===== src/rtl/if_id_stage_pkg.sv =====
// Shared definitions for the IF/ID stage: FSM encoding, instruction field
// positions and the sequential PC step.
package if_id_stage_pkg;

  typedef enum logic [1:0] {
    ST_FETCH = 2'd0,
    ST_WAIT  = 2'd1,
    ST_HOLD  = 2'd2,
    ST_DRAIN = 2'd3
  } state_e;

  localparam int OPC_MSB   = 31;
  localparam int OPC_LSB   = 26;
  localparam int RS_MSB    = 25;
  localparam int RS_LSB    = 21;
  localparam int RT_MSB    = 20;
  localparam int RT_LSB    = 16;
  localparam int RD_MSB    = 15;
  localparam int RD_LSB    = 11;
  localparam int SHAMT_MSB = 10;
  localparam int SHAMT_LSB = 6;
  localparam int FUNCT_MSB = 5;
  localparam int FUNCT_LSB = 0;
  localparam int IMM_MSB   = 15;
  localparam int IMM_LSB   = 0;

  localparam int PC_INC = 4;

endpackage


===== src/rtl/if_id_stage_if.sv =====
// Instruction-memory bus between the fetch stage (master) and memory (slave).
interface if_id_stage_if #(
  parameter int W = 32
) ();
  // imem_req/imem_addr are held until the cycle imem_gnt is high; that cycle
  // is the transfer. imem_rvalid/imem_rdata come at least one cycle later and
  // are taken unconditionally (no back-pressure on the response).
  logic         imem_req;
  logic [W-1:0] imem_addr;
  logic         imem_gnt;
  logic         imem_rvalid;
  logic [W-1:0] imem_rdata;

  modport master (
    output imem_req,
    output imem_addr,
    input  imem_gnt,
    input  imem_rvalid,
    input  imem_rdata
  );

  modport slave (
    input  imem_req,
    input  imem_addr,
    output imem_gnt,
    output imem_rvalid,
    output imem_rdata
  );
endinterface


===== src/rtl/if_id_stage_instr_field_decode.sv =====
// Purely combinational split of a 32-bit instruction word into its fields.
module instr_field_decode
  import if_id_stage_pkg::*;
(
  input  logic [31:0] instr,
  output logic [5:0]  opcode,
  output logic [4:0]  rs,
  output logic [4:0]  rt,
  output logic [4:0]  rd,
  output logic [4:0]  shamt,
  output logic [5:0]  funct,
  output logic [15:0] imm16
);
  assign opcode = instr[OPC_MSB:OPC_LSB];
  assign rs     = instr[RS_MSB:RS_LSB];
  assign rt     = instr[RT_MSB:RT_LSB];
  assign rd     = instr[RD_MSB:RD_LSB];
  assign shamt  = instr[SHAMT_MSB:SHAMT_LSB];
  assign funct  = instr[FUNCT_MSB:FUNCT_LSB];
  assign imm16  = instr[IMM_MSB:IMM_LSB];
endmodule


===== src/rtl/if_id_stage.sv =====
// Instruction fetch plus IF/ID register: one outstanding imem request, a
// one-entry skid buffer for responses arriving under stall, redirect flush.
module if_id_stage
  import if_id_stage_pkg::*;
#(
  parameter int           W        = 32,
  parameter logic [W-1:0] RESET_PC = '0
) (
  input  logic          clk,
  input  logic          rst_n,
  if_id_stage_if.master imem,
  input  logic          stall,
  input  logic          redirect,
  input  logic [W-1:0]  redirect_pc,
  output logic          id_valid,
  output logic [W-1:0]  id_pc,
  output logic [W-1:0]  id_pc_plus4,
  output logic [W-1:0]  id_instr,
  output logic [5:0]    id_opcode,
  output logic [4:0]    id_rs,
  output logic [4:0]    id_rt,
  output logic [4:0]    id_rd,
  output logic [4:0]    id_shamt,
  output logic [5:0]    id_funct,
  output logic [15:0]   id_imm16,
  output state_e        dbg_state
);
  localparam logic [W-1:0] PC_STEP = W'(PC_INC);

  state_e       state_q, state_d;
  logic [W-1:0] pc_q, pc_d;
  logic [W-1:0] req_pc_q, req_pc_d;
  logic [W-1:0] skid_pc_q, skid_pc_d;
  logic [W-1:0] skid_instr_q, skid_instr_d;
  logic         id_valid_q, id_valid_d;
  logic [W-1:0] id_pc_q, id_pc_d;
  logic [W-1:0] id_pc_plus4_q, id_pc_plus4_d;
  logic [W-1:0] id_instr_q, id_instr_d;
  logic         load_id;
  logic [W-1:0] load_pc, load_instr;
  logic [W-1:0] redirect_pc_aligned;

  assign redirect_pc_aligned = {redirect_pc[W-1:2], 2'b00};

  always_comb begin
    state_d      = state_q;
    pc_d         = pc_q;
    req_pc_d     = req_pc_q;
    skid_pc_d    = skid_pc_q;
    skid_instr_d = skid_instr_q;
    load_id      = 1'b0;
    load_pc      = req_pc_q;
    load_instr   = imem.imem_rdata;

    unique case (state_q)
      ST_FETCH: if (imem.imem_gnt) begin
        req_pc_d = pc_q;
        pc_d     = pc_q + PC_STEP;
        state_d  = ST_WAIT;
      end
      ST_WAIT: if (imem.imem_rvalid) begin
        if (!stall) begin
          load_id = 1'b1;
          state_d = ST_FETCH;
        end else begin
          skid_pc_d    = req_pc_q;
          skid_instr_d = imem.imem_rdata;
          state_d      = ST_HOLD;
        end
      end
      ST_HOLD: if (!stall) begin
        load_id    = 1'b1;
        load_pc    = skid_pc_q;
        load_instr = skid_instr_q;
        state_d    = ST_FETCH;
      end
      ST_DRAIN: if (imem.imem_rvalid) state_d = ST_FETCH;
      default: state_d = ST_FETCH;
    endcase

    // Redirect wins over everything; a grant taken in the same cycle is still
    // outstanding, so its response has to be drained.
    if (redirect) begin
      load_id = 1'b0;
      pc_d    = redirect_pc_aligned;
      if (state_q == ST_FETCH)     state_d = imem.imem_gnt    ? ST_DRAIN : ST_FETCH;
      else if (state_q == ST_WAIT) state_d = imem.imem_rvalid ? ST_FETCH : ST_DRAIN;
      else if (state_q == ST_HOLD) state_d = ST_FETCH;
    end

    id_valid_d    = id_valid_q;
    id_pc_d       = id_pc_q;
    id_pc_plus4_d = id_pc_plus4_q;
    id_instr_d    = id_instr_q;
    if (load_id) begin
      id_valid_d    = 1'b1;
      id_pc_d       = load_pc;
      id_pc_plus4_d = load_pc + PC_STEP;
      id_instr_d    = load_instr;
    end else if (!stall || redirect) begin
      id_valid_d = 1'b0;
    end
  end

  always_ff @(posedge clk or negedge rst_n) begin
    if (!rst_n) begin
      state_q       <= ST_FETCH;
      pc_q          <= RESET_PC;
      req_pc_q      <= '0;
      skid_pc_q     <= '0;
      skid_instr_q  <= '0;
      id_valid_q    <= 1'b0;
      id_pc_q       <= '0;
      id_pc_plus4_q <= '0;
      id_instr_q    <= '0;
    end else begin
      state_q       <= state_d;
      pc_q          <= pc_d;
      req_pc_q      <= req_pc_d;
      skid_pc_q     <= skid_pc_d;
      skid_instr_q  <= skid_instr_d;
      id_valid_q    <= id_valid_d;
      id_pc_q       <= id_pc_d;
      id_pc_plus4_q <= id_pc_plus4_d;
      id_instr_q    <= id_instr_d;
    end
  end

  assign imem.imem_req  = (state_q == ST_FETCH);
  assign imem.imem_addr = pc_q;
  assign id_valid       = id_valid_q;
  assign id_pc          = id_pc_q;
  assign id_pc_plus4    = id_pc_plus4_q;
  assign id_instr       = id_instr_q;
  assign dbg_state      = state_q;

  instr_field_decode u_decode (
    .instr  (id_instr_q[31:0]),
    .opcode (id_opcode),
    .rs     (id_rs),
    .rt     (id_rt),
    .rd     (id_rd),
    .shamt  (id_shamt),
    .funct  (id_funct),
    .imm16  (id_imm16)
  );
endmodule


===== src/flat_wrapper.sv =====
// flat-port wrapper written by rule: the top's interface ports become plain ports
module if_id_stage_flat import if_id_stage_pkg::*;
#(
  parameter int           W        = 32,
  parameter logic [W-1:0] RESET_PC = '0
)
  (clk, rst_n, stall, redirect, redirect_pc, id_valid, id_pc, id_pc_plus4, id_instr, id_opcode, id_rs, id_rt, id_rd, id_shamt, id_funct, id_imm16, dbg_state, imem_imem_req, imem_imem_addr, imem_imem_gnt, imem_imem_rvalid, imem_imem_rdata);
  if_id_stage_if #(.W(W)) imem_i ();
  input  logic clk;
  input  logic rst_n;
  input  logic stall;
  input  logic redirect;
  input  logic [W-1:0] redirect_pc;
  output logic id_valid;
  output logic [W-1:0] id_pc;
  output logic [W-1:0] id_pc_plus4;
  output logic [W-1:0] id_instr;
  output logic [5:0] id_opcode;
  output logic [4:0] id_rs;
  output logic [4:0] id_rt;
  output logic [4:0] id_rd;
  output logic [4:0] id_shamt;
  output logic [5:0] id_funct;
  output logic [15:0] id_imm16;
  output state_e dbg_state;
  output wire logic [$bits(imem_i.imem_req)-1:0] imem_imem_req;
  output wire logic [$bits(imem_i.imem_addr)-1:0] imem_imem_addr;
  input wire logic [$bits(imem_i.imem_gnt)-1:0] imem_imem_gnt;
  input wire logic [$bits(imem_i.imem_rvalid)-1:0] imem_imem_rvalid;
  input wire logic [$bits(imem_i.imem_rdata)-1:0] imem_imem_rdata;
  assign imem_imem_req = imem_i.imem_req;
  assign imem_imem_addr = imem_i.imem_addr;
  assign imem_i.imem_gnt = imem_imem_gnt;
  assign imem_i.imem_rvalid = imem_imem_rvalid;
  assign imem_i.imem_rdata = imem_imem_rdata;
  if_id_stage #(.W(W), .RESET_PC(RESET_PC)) u_core (.clk(clk), .rst_n(rst_n), .imem(imem_i), .stall(stall), .redirect(redirect), .redirect_pc(redirect_pc), .id_valid(id_valid), .id_pc(id_pc), .id_pc_plus4(id_pc_plus4), .id_instr(id_instr), .id_opcode(id_opcode), .id_rs(id_rs), .id_rt(id_rt), .id_rd(id_rd), .id_shamt(id_shamt), .id_funct(id_funct), .id_imm16(id_imm16), .dbg_state(dbg_state));
endmodule

===== config.mk =====
export PLATFORM = ihp-sg13g2
export DESIGN_NAME = if_id_stage_flat
export DESIGN_NICKNAME = d
export VERILOG_FILES = /design/src/rtl/if_id_stage_pkg.sv /design/src/rtl/if_id_stage_if.sv /design/src/rtl/if_id_stage_instr_field_decode.sv /design/src/rtl/if_id_stage.sv /design/src/flat_wrapper.sv
export SDC_FILE = /design/constraint.sdc
export NUM_CORES = 1
export LEC_CHECK = 0
export ABC_AREA = 1
export BUFFER_PORTS_ARGS = -buffer_cell sg13g2_buf_2
export CORE_ASPECT_RATIO = 1.5
export CORE_MARGIN = 17
export CORE_UTILIZATION = 40
export DETAILED_ROUTE_END_ITERATION = 10
export GPL_TIMING_DRIVEN = 0
export HOLD_SLACK_MARGIN = 0.15
export PLACE_DENSITY = 0.75
export SLEW_MARGIN = 20
export SYNTH_ARGS = -nofsm -noshare
export SYNTH_HDL_FRONTEND = slang
export SYNTH_SLANG_ARGS = --single-unit

===== constraint.sdc =====
create_clock -name clk -period 2.2 [get_ports clk]
set_input_delay 0.22 -clock clk [delete_from_list [all_inputs] [get_ports clk]]
set_output_delay 0.22 -clock clk [all_outputs]
set_load 0.01 [all_outputs]

After elaboration in Yosys (flattened, before gate mapping)
Index checks and enable logic that the tools add are counted.
W data, S select, Z words.
- add/sub/neg operators: 2
- multiply operators: 0
- div/mod/pow operators: 0
- magnitude comparators: 0
- equality and inequality tests: 3
- shift operators: 0
- mux-type cells: 25
- bitwise operators: 0
- reduce and logical (&&, ||, !) cells: 9
- operator list (kind ; count):
    $mux W32 ; 7
    $add A32 B3 Y32 const B ; 2
    $mux W2 ; 11
    $pmux W2 S4 ; 1
    $reduce_and A2 Y1 ; 3
    $reduce_bool A2 Y1 ; 3
    $mux W1 ; 5
    $eq A2 B2 Y1 const B ; 2
    $eq A2 B1 Y1 const B ; 1
    $logic_not A2 Y1 ; 1
    $pmux W1 S2 ; 1
    $logic_not A1 Y1 ; 1
    $logic_or A1 B1 Y1 ; 1
- register bits after elaboration: 227
- latch bits: 0
- memory bits (writable): 0
- ROM bits: 0
- input port bits: 70
- output and inout bits: 180
- word-level logic and storage cells: 48
- memories kept: 0

Logic depth before layout (Yosys ltp)
Gate-level depths: netlist of the first run.
- depth after elaboration: 7
- gate-level depth with buffers: 29
- mapped depth without buffers: 29

Modules after synthesis
A second synthesis of the first run with hierarchy kept.
- cells, all modules: 1299
- area, all modules: 19824.9 um^2
- by module, submodules not included (module ; times used ; cells each ; area each (um^2) ; seq. area each (um^2)):
    if_id_stage ; 1 ; 1251 ; 19476.5 ; 10826.5
    instr_field_decode ; 1 ; 48 ; 348.4 ; 0.0

Least setup slack after synthesis of the first run
OpenSTA, ideal clock, no wires.
- path kind: register to register
- start: register u_core.state_q[1] (netlist: u_core.dbg_state[1])
- end: register u_core.id_pc_plus4_q[27] (netlist: u_core.id_pc_plus4[27])
- setup time: 0.126 ns
- arrival: 2.311 ns
- data required time: 2.074 ns
- setup slack: -0.237 ns
- stages on the path, launching flop included: 19
- path buffers: 2
- period minus slack after synthesis: 2.437 ns
- path through: dfrbpq_1 inv_4 nor2_2 buf_8 inv_8 buf_16 nand2b_1 o21ai_1 nor3_2 nand4_1 nor3_2 nand4_1 nor3_2 nand4_1 nor3_2 nand4_1 nor3_2 xnor2_1 a21oi_1
- word-level cells in the longest chain between the ends: 3
- elaborated cells between the ends (all ways): 6
- those cells by class: add/sub (1); eq/ne (2); mux (3)
- RTL lines (item ; line ; text):
    start: declaration ; if_id_stage.sv:30 ; state_e state_q, state_d;
    start signal: assignment ; if_id_stage.sv:117 ; state_q <= state_d;
    $eq A2 B2 Y1 or $eq A2 B1 Y1 (tied branches) ; if_id_stage.sv:55 ; unique case (state_q)
    $mux W32 or $pmux W1 S2 (tied branches) ; if_id_stage.sv:55 ;
    $add A32 B3 Y32 or $mux W1 (tied branches) ; if_id_stage.sv:98, if_id_stage.sv:83 ;
    end signal: assignment ; if_id_stage.sv:124 ; id_pc_plus4_q <= id_pc_plus4_d;
    end: declaration ; if_id_stage.sv:37 ; logic [W-1:0] id_pc_plus4_q, id_pc_plus4_d;
Several ways; a longest one is shown, not always the timed one.
A chain may end at the register's enable or synchronous reset.

Worst setup path after layout of the first run
- start: register u_core.state_q[1] (netlist: u_core.dbg_state[1])
- end: register u_core.id_pc_plus4_q[29] (netlist: u_core.id_pc_plus4[29])
The elaborated chain is that of the path after synthesis.

==> results of run 1 <==
[Yosys cell counts (all sizes together), types with 11 or more instances]
cell type / instances
o21ai: 196
nand2b: 29
inv: 114
buf: 128
nand2: 211
nor2: 106
dfrbpq: 221
nand3: 17
nor2b: 33
nor3: 15
a21oi: 120
mux2: 20
a22oi: 26
nand4: 11
xnor2: 35
[worst register-to-register path: cells and delay by family (launching register included)]
family	cells	stage delay, ns
simple gates	15	1.75
buf+inv	8	0.64
flops	1	0.20
compound gates	1	0.10
[cells by family (layout without fill, tap and decap cells)]
group                  Yosys count  in the layout  synth area share
multiplexers                    20             20            0.0181
AO/OA/AOI/OAI                  345            345             0.159
flip-flops                     221            221             0.541
buffers and inverters          242            844            0.0824
AND/OR/NAND/NOR                422            422             0.173
XOR/XNOR                        35             35            0.0254
other                            1              2          0.000363
[state kept, by name (all words and copies together) (netlist names)]
register and cells:
u_core.imem.imem_addr 30, u_core.skid_instr_q 32, u_core.req_pc_q 30, u_core.id_pc 30, u_core.id_instr 32, u_core.id_pc_plus4 32
u_core.dbg_state 2, u_core.id_valid 1, u_core.skid_pc_q 32
[what timing repair did]
item	in CTS	in global routing
hold endpoints to repair	31	0
resized for setup	142	61
hold buffers	31	0
setup buffers	316	33
endpoints found under the setup margin	140	174
pin swaps	48	47
[path summary, 6_finish.rpt]
check	startpoint	to	slack [ns]	cells past startpoint
worst min register to register	u_core.skid_pc_q[0]	u_core.skid_pc_q[0]	0.27	2
worst max-delay path	u_core.dbg_state[1]	u_core.id_pc_plus4[29]	-0.60	24
max in group asynchronous	rst_n	u_core.id_instr[29]	0.95	6
worst max register to register	u_core.dbg_state[1]	u_core.id_pc_plus4[29]	-0.60	24
worst min-delay path	stall	u_core.skid_pc_q[6]	0.17	4
min in group asynchronous	rst_n	u_core.id_pc[20]	0.45	3
[per-layer routing]
layer | part of all wire | track usage | vias up
Metal5 | 0.00025 | 0 | -
Metal2 | 0.53 | 0.301 | 5292
Metal4 | 0.10 | 0.0337 | 2
Metal1 | - | - | 5551
Metal3 | 0.37 | 0.143 | 483
[cell type report]
cell class / instances / area [um^2] / area share
tie: 2 / 14.5 / 0.000532
clock buffer: 34 / 1410 / 0.0517
buffer: 128 / 1250 / 0.0458
sequential: 221 / 10800 / 0.397
multi-input combinational: 822 / 7610 / 0.279
inverter: 114 / 653 / 0.0239
timing repair buffer: 568 / 5520 / 0.202
[power groups by stage]
stage                     clock (mW)  sequential (mW)  combinational [mW]
after detailed placement           0             8.36                4.54
after global routing            3.35             8.46                5.43
after CTS                       3.21             8.31                4.88
final                           3.22             8.31                4.94
after floorplan                    0             8.39                2.33
after global placement             0             8.35                4.28
[per-stage QoR]
step	utilization	total power [mW]	setup slack, ns	instances
global placement	0.456	12.6	-0.994	1530
CTS	0.570	16.4	-0.477	1996
global route	0.559	17.2	-0.805	1889
detailed placement	0.472	12.9	-1.46	1640
finish	0.559	16.5	-0.601	1889
floorplan	-	10.7	-0.202	1287
==> qor.yml, run 1 <==
status: "finished with violations"
violations: "setup timing"
grt_pass1_vias: 11741
min_period_ns: 2.80
yosys_register_bits: 221
synth_area_leaders: "dfrbpq_1, o21ai_1, nand2_1"
synth_top_flop_cell: "dfrbpq_1"
ir_drop_mv: 14.3
overflow: 0
critical_path.top_delay_family: "simple AND/OR/NAND/NOR gates"
startpoint_type: "flip-flop"
internal_power_mw: 11.9
drcViolationCount: 0
hold-worst-slack_ns: 0.172
cts-root-buf: "buf_8"
ios: 250
tns_ns: -7.73
finClkSkew_ns: 0.00610
die_area_mm2: 0.0667
critPathBufInv: 8
drt_wl_total_um: 56400
core.rowCount: 71
fp.dieW_um: 217
drt_iter0_drc: 737
ys_types: 25
yosys.area.top_type: "dfrbpq_1"
drive_above_1_share: 0.243
grt_start_max_net_pins: 9
netlist_area_mm2: 0.0200
synth_cells: 1286
fillerInstances: 2555
drt-metal2-wl_um: 30000
cts_tree: "built"
p_per_area_mw_per_mm2: 603
ys_seq_area_frac: 0.541
required_ns: 2.39
pwr-share-comb: 0.300
synth.yosys.warnings: 1
clk_pin_slew_ns: 0.03
metal3_length_um: 20800
via_per_inst: 6.00
rsz0062_at_grt: "true"
detail-route-antenna-nets: 0
dr.pass1.iters: 5
crit_type: "flip-flop to flip-flop"
min-delay-path-class: "primary input to flip-flop"
portBuffers: 243
chipHeight_um: 308
dp_hpwl_um: 41500
crit_arrival_ns: 2.99
dpl_cell_area_mm2: 0.0230
yosysTopAreaCellShare: 0.541
leakagePower_nw: 1580
cts_max_level: 2
antenna_found_initial: 0
drv_fanout: 0
numClockSinks: 221
metal4WireLength_um: 5630
final_area_mm2: 0.0273
final.setup.worst_slack_ns: -0.601
worst_pin_slew_ns: 0.391
nWellTaps: 0
start_util: 0.410
gp_congestion: 0.551
num_vias: 11328
setup_violations: 22
sw_frac_of_total: 0.278
coreArea_mm2: 0.0488
slowest_stage: "nand4_1"
synthToLayoutAreaGrowth_pct: 36.5
syn_area_per_cell_um2: 15.6
power_frac_seq: 0.505
max-slew-margin-rel: 0.844
final.period_utilization: 1.27
max-clock-path-buffers: 3
worstPathMaxFanout: 7
num_antenna_cells: 0
switching_power_mw: 4.57
max_clock_freq_mhz: 357
wl_per_cell_um: 29.9
cap_viol_max_count: 0
crit_path_cell_trace: "inv_4 > nor2_2 > buf_8 > inv_8 > buf_16 > buf_16 > nand2b_1 > o21ai_1 > nor3_2 > nand4_1 > nor3_2 > nand4_1 > buf_2 > nor3_2 > nand4_1 > buf_1 > nor3_2 > nand4_1 > buf_2 > nor3_2 > nand4_1 > nand2_1 > nand2_1 > nand2_1"
max_stage_delay_ns: 0.21
p_clk_frac: 0.195
nets: 1960
grt_first_pass_wirelength_um: 87000
hold_viol_final: 0
clkLatencyLatePin_ns: 0.31
grt_util_all_layers: 0.114
cts_made_buffers: 33
cp-end-kind: "flip-flop"
layout_common_cells: "buf_1, buf_2, dfrbpq_1"
maxSlewViolCount: 0
layout_commonest_cell: "buf_1"
No activity file was read; power rests on OpenSTA's default activity.
==> run 2, diff against run 1 <==
--- a/config.mk
+++ b/config.mk
@@ -11,3 +11,3 @@
 export CORE_MARGIN = 17
-export CORE_UTILIZATION = 40
+export CORE_UTILIZATION = 50
 export DETAILED_ROUTE_END_ITERATION = 10
@@ -15,4 +15,3 @@
 export HOLD_SLACK_MARGIN = 0.15
-export PLACE_DENSITY = 0.75
-export SLEW_MARGIN = 20
+export PLACE_DENSITY = 0.88
 export SYNTH_ARGS = -nofsm -noshare
==> constraint.sdc (replaced) <==
create_clock -name clk -period 2.2 [get_ports clk]
set_input_delay 0.11 -clock clk [delete_from_list [all_inputs] [get_ports clk]]
set_output_delay 0.11 -clock clk [all_outputs]
set_load 0.01 [all_outputs]
==> run 2 against run 1 <==
  * The flow still finishes with violations (setup timing)
  * Clock skew is 0.0016 ns higher
  * Maximum frequency down 1.0%
  * Cell area down 0.56%
  * Via count up 6.9%
  * Utilization increased by 13 points
  * Sequential share of layout area grew 0.22 points
  * Non-clock buffer count up 3
  * Sequential power rose by 0.7%
  * Global-route usage is 2.9 points higher
  * Largest cell class unchanged
==> qor.yml, run 2 (synthesis gave the netlist of run 1 again) <==
num_vias: 12111
nets: 1963
drt_iter0_drc: 992
min-delay-path-class: "primary input to flip-flop"
portBuffers: 243
startpoint_type: "flip-flop"
crit_type: "flip-flop to flip-flop"
drt_wl_total_um: 59700
multi_input_area_mm2: 0.00758
core.rowCount: 64
cap_viol_max_count: 0
min-delay-start: "imem_imem_gnt"
min_period_ns: 2.83
crit_path_start: "u_core.dbg_state[1]"
max-slew-margin-rel: 0.845
required_ns: 2.38
setup_violations: 21
cts_tree: "built"
dpl_cell_area_mm2: 0.0230
synthToLayoutAreaGrowth_pct: 35.7
drive_above_1_share: 0.219
fp.dieW_um: 197
cts_made_buffers: 33
crit_arrival_ns: 3.01
cts-root-buf: "buf_8"
worstPathMaxFanout: 7
drt-metal2-wl_um: 29100
overflow: 0
grt_first_pass_wirelength_um: 90000
num_antenna_cells: 0
layout_common_cells: "buf_1, buf_2, dfrbpq_1"
leakagePower_nw: 1010
via_per_inst: 6.40
hold-worst-slack_ns: 0.189
drv_fanout: 0
max_clock_freq_mhz: 353
gp_congestion: 0.503
metal3_length_um: 21400
start_util: 0.508
p_per_area_mw_per_mm2: 619
ios: 250
instances_no_fill: 1892
fillerInstances: 1685
wl_per_cell_um: 31.5
dr.pass1.iters: 5
grt_util_all_layers: 0.143
metal4WireLength_um: 9080
grt_start_max_net_pins: 9
dp_hpwl_um: 39800
cts_max_level: 2
violations: "setup timing"
ir_drop_mv: 7.79
grt_pass1_vias: 11968
layout_commonest_cell: "buf_1"
coreArea_mm2: 0.0394
cp-end-kind: "flip-flop"
maxSlewViolCount: 0
hold_viol_final: 0
chipHeight_um: 279
finClkSkew_ns: 0.00768
place_ws_ns: -1.32
final.setup.worst_slack_ns: -0.631
detail-route-antenna-nets: 0
final_area_mm2: 0.0271
drcViolationCount: 0
placed_cells: 1640
clkLatencyLatePin_ns: 0.30
register_area_mm2: 0.0108
die_area_mm2: 0.0550
reg2reg_from: "u_core.dbg_state[1]"
status: "finished with violations"
rsz0062_at_grt: "true"
final.period_utilization: 1.29
nWellTaps: 0
fin_util: 0.689
worst_pin_slew_ns: 0.389
numClockSinks: 221
clk_pin_slew_ns: 0.03
max-clock-path-buffers: 3
antenna_found_initial: 0
run 2: cell count changes in the layout (fill, tap and decap cells not counted), moves of 4 or more:
cell           change
dlygate4sd3_1     +33
nand2_2            -6
buf_2             -15
nand2_1            +6
buf_1              +6
buf_8             -23
buf_4              +4
run 2: timing repair:
action                                  CTS  global route
resized for setup                        73            46
setup buffers                           251            74
pin swaps                                45            47
hold endpoints to repair                 96             0
gates cloned                              0             0
hold buffers                             64             0
endpoints found under the setup margin  138           137
run 2: stage by stage:
stage	total power, mW	TNS (ns)
after CTS	16.5	-8.53
after global routing	17.5	-10.38
after detailed placement	12.9	-140.07
final	16.8	-7.51
after global placement	12.6	-194.55
after floorplan	10.7	-1.29
run 2: worst max-delay path: stages, from the launching register on:
cell and delay, ns:
dfrbpq_2 0.19, inv_4 0.03, nor2_2 0.06, buf_8 0.09, inv_8 0.02, buf_16 0.07
buf_16 0.07, nand2b_1 0.04, o21ai_1 0.12, nor3_2 0.17, nand4_1 0.21, nor3_2 0.18
nand4_1 0.22, nor3_2 0.14, nand4_1 0.13, buf_2 0.12, nor3_2 0.09, nand4_1 0.11
buf_2 0.12, nor3_2 0.07, buf_2 0.13, nand4_1 0.17, nand3_1 0.11, nand2_1 0.05
run 2: final cells by class:
type | count | area share
clock buffers | 34 | 0.0520
flip-flops and latches | 221 | 0.399
tie cells | 2 | 0.000535
plain buffers | 128 | 0.0404
multi-input cells | 822 | 0.279
inverters | 114 | 0.0241
repair buffers | 571 | 0.204
run 2: path summary, 6_finish.rpt:
| check | endpoint | cells past startpoint | slack [ns] |
|---|---|---|---|
| max | u_core.id_pc_plus4[30] | 23 | -0.63 |
| min | u_core.dbg_state[0] | 4 | 0.19 |
| max reg2reg | u_core.id_pc_plus4[30] | 23 | -0.63 |
| min reg2reg | u_core.skid_pc_q[1] | 2 | 0.28 |
| max in group asynchronous | u_core.skid_pc_q[0] | 6 | 1.01 |
| min in group asynchronous | u_core.skid_instr_q[9] | 3 | 0.35 |
run 2: power breakdown:
part	switching (mW)	internal (mW)
Sequential	0.671	7.70
Combinational	3.03	2.21
Clock	1.15	2.04
run 2: layer usage:
layer,up-vias,part of all wire,track usage
Metal1,5578,-,-
Metal2,5645,0.49,0.374
Metal3,874,0.36,0.171
Metal4,14,0.15,0.0570
Metal5,-,0.00094,0
==> run 3, diff against run 2 <==
CORE_MARGIN = unset   (was 17)
==> run 3 against run 2 <==
  * The run still ends with setup timing unresolved
  * Die area increased by 0.87%
  * Routed wire length is 7.8% higher
  * Worst hold slack worse by 0.0022 ns
  * Cell area increased by 3.6%
  * Sequential power about the same
  * Register-to-register slack worse by 0.16 ns
  * Worst setup slack worse by 0.16 ns
  * Cell count up 3.3%
  * Critical path type unchanged
  * Largest power group unchanged
==> qor.yml, run 3 (synthesis gave the netlist of run 1 again) <==
wl_per_cell_um: 32.9
gp_congestion: 0.513
crit_arrival_ns: 3.17
cts-root-buf: "buf_8"
grt_pass1_vias: 12867
rsz0062_at_grt: "true"
min-delay-path-class: "primary input to flip-flop"
start_util: 0.508
layout_commonest_cell: "buf_1"
via_per_inst: 6.55
dpl_cell_area_mm2: 0.0231
antenna_found_initial: 0
p_per_area_mw_per_mm2: 609
drt_iter0_drc: 1133
drt-metal2-wl_um: 31700
nWellTaps: 0
ff2ff_setup_slack_ns: -0.79
holdPathEnd: "u_core.skid_pc_q[5]"
startpoint_type: "flip-flop"
cts_max_level: 2
grt_start_max_net_pins: 9
min_period_ns: 2.99
min-delay-start: "stall"
fp.dieW_um: 198
maxSlewViolCount: 0
leakagePower_nw: 985
portBuffers: 243
crit_path_start: "u_core.dbg_state[1]"
r2r_end: "u_core.id_pc_plus4[29]"
finClkSkew_ns: 0.00949
metal4WireLength_um: 10300
final.period_utilization: 1.36
final_area_mm2: 0.0281
fillerInstances: 1570
status: "finished with violations"
hold_viol_final: 0
worst_pin_slew_ns: 0.407
drcViolationCount: 0
final.setup.worst_slack_ns: -0.791
chipHeight_um: 280
required_ns: 2.38
worstPathMaxFanout: 7
ios: 250
cp-end-kind: "flip-flop"
grt_util_all_layers: 0.158
drt_wl_total_um: 64300
die_area_mm2: 0.0555
grt_first_pass_wirelength_um: 99100
hold_depth: 5
num_antenna_cells: 0
drive_above_1_share: 0.237
coreArea_mm2: 0.0394
clkLatencyLatePin_ns: 0.30
synthToLayoutAreaGrowth_pct: 40.5
overflow: 0
layout_common_cells: "buf_1, buf_2, dfrbpq_1"
clk_pin_slew_ns: 0.03
max_clock_freq_mhz: 334
num_vias: 12810
metal3_length_um: 22200
core.rowCount: 64
max-clock-path-buffers: 3
drv_fanout: 0
cts_tree: "built"
detail-route-antenna-nets: 0
nets: 2026
tns_ns: -10.56
crit_type: "flip-flop to flip-flop"
setup_violations: 23
rr_worst_depth: 25
dp_hpwl_um: 40200
dr.pass1.iters: 5
cap_viol_max_count: 0
hold-worst-slack_ns: 0.187
max-slew-margin-rel: 0.838
cts_made_buffers: 33
numClockSinks: 221
ir_drop_mv: 12.7
reg2reg_from: "u_core.dbg_state[1]"
violations: "setup timing"
==> run 3: cell types whose count changed in the layout (fill, tap and decap cells not counted) <==
cell	before	now
inv_2	2	3
buf_2	279	296
a21oi_2	4	6
buf_16	32	35
dfrbpq_2	5	4
a21oi_1	116	114
nand2_1	187	180
buf_8	17	37
dfrbpq_1	216	217
nand2_2	24	31
buf_1	320	343
inv_1	108	107
==> run 3: where the power goes <==
group	internal [mW]	switching (mW)	total (mW)
logic	2.34	3.18	5.51
clock network	2.04	1.18	3.22
registers	7.70	0.698	8.40
==> run 3: cell type report <==
class | instances | area, um^2 | share of cell area
timing repair buffer | 635 | 6310 | 0.224
multi-input combinational | 822 | 7620 | 0.271
inverter | 114 | 655 | 0.0233
sequential | 221 | 10800 | 0.385
tie | 2 | 14.5 | 0.000516
buffer | 127 | 1270 | 0.0451
clock buffer | 34 | 1410 | 0.0502
==> run 3: worst max path at each step <==
| stage | slack, ns | endpoint | cells after the start |
|---|---|---|---|
| global route | -0.89 | u_core.id_pc_plus4[29] | 26 |
| CTS | -0.47 | u_core.id_pc_plus4[31] | 23 |
| finish | -0.79 | u_core.id_pc_plus4[29] | 25 |
| detailed placement | -1.32 | u_core.id_pc_plus4[18] | 21 |
| floorplan | -0.20 | u_core.id_pc_plus4[27] | 18 |
| global placement | -0.81 | u_core.id_pc_plus4[27] | 18 |
==> run 3: layer usage <==
| layer | part of all wire | GRT usage | vias to the layer above |
|---|---|---|---|
| Metal1 | - | - | 5684 |
| Metal2 | 0.49 | 0.420 | 6058 |
| Metal3 | 0.35 | 0.180 | 1040 |
| Metal4 | 0.16 | 0.0646 | 28 |
| Metal5 | 0.0012 | 0 | - |
==> run 3: worst max-delay path, cell delays in order, from the launching register on <==
cell	delay, ns
dfrbpq_2	0.20
inv_4	0.03
nor2_2	0.14
inv_8	0.05
buf_16	0.08
buf_16	0.07
nand2b_1	0.04
o21ai_1	0.12
buf_1	0.11
buf_2	0.09
nor3_2	0.11
nand4_1	0.19
buf_4	0.13
nor3_2	0.12
nand4_1	0.14
buf_2	0.12
nor3_2	0.11
nand4_1	0.14
buf_2	0.13
nor3_2	0.10
nand4_1	0.12
buf_2	0.12
nor3_2	0.15
a21oi_1	0.14
nand2_1	0.06
nand2_1	0.05
==> run 3: repair_timing <==
item | 4_1_cts | 5_1_grt
setup buffers | 393 | 46
cloned | 0 | 0
pin swaps | 46 | 49
gates resized for setup | 150 | 60
endpoints found under the setup margin | 138 | 172
hold buffers | 64 | 0
hold endpoints to repair | 97 | 0
==> run 3: through the flow <==
stage	utilization	setup WS (ns)	power [mW]	instances
floorplan	-	-0.202	10.7	1287
global placement	0.565	-0.806	12.6	1530
detailed placement	0.586	-1.32	12.9	1643
CTS	0.734	-0.474	16.7	2097
global route	0.714	-0.892	17.9	1955
finish	0.714	-0.791	17.1	1955
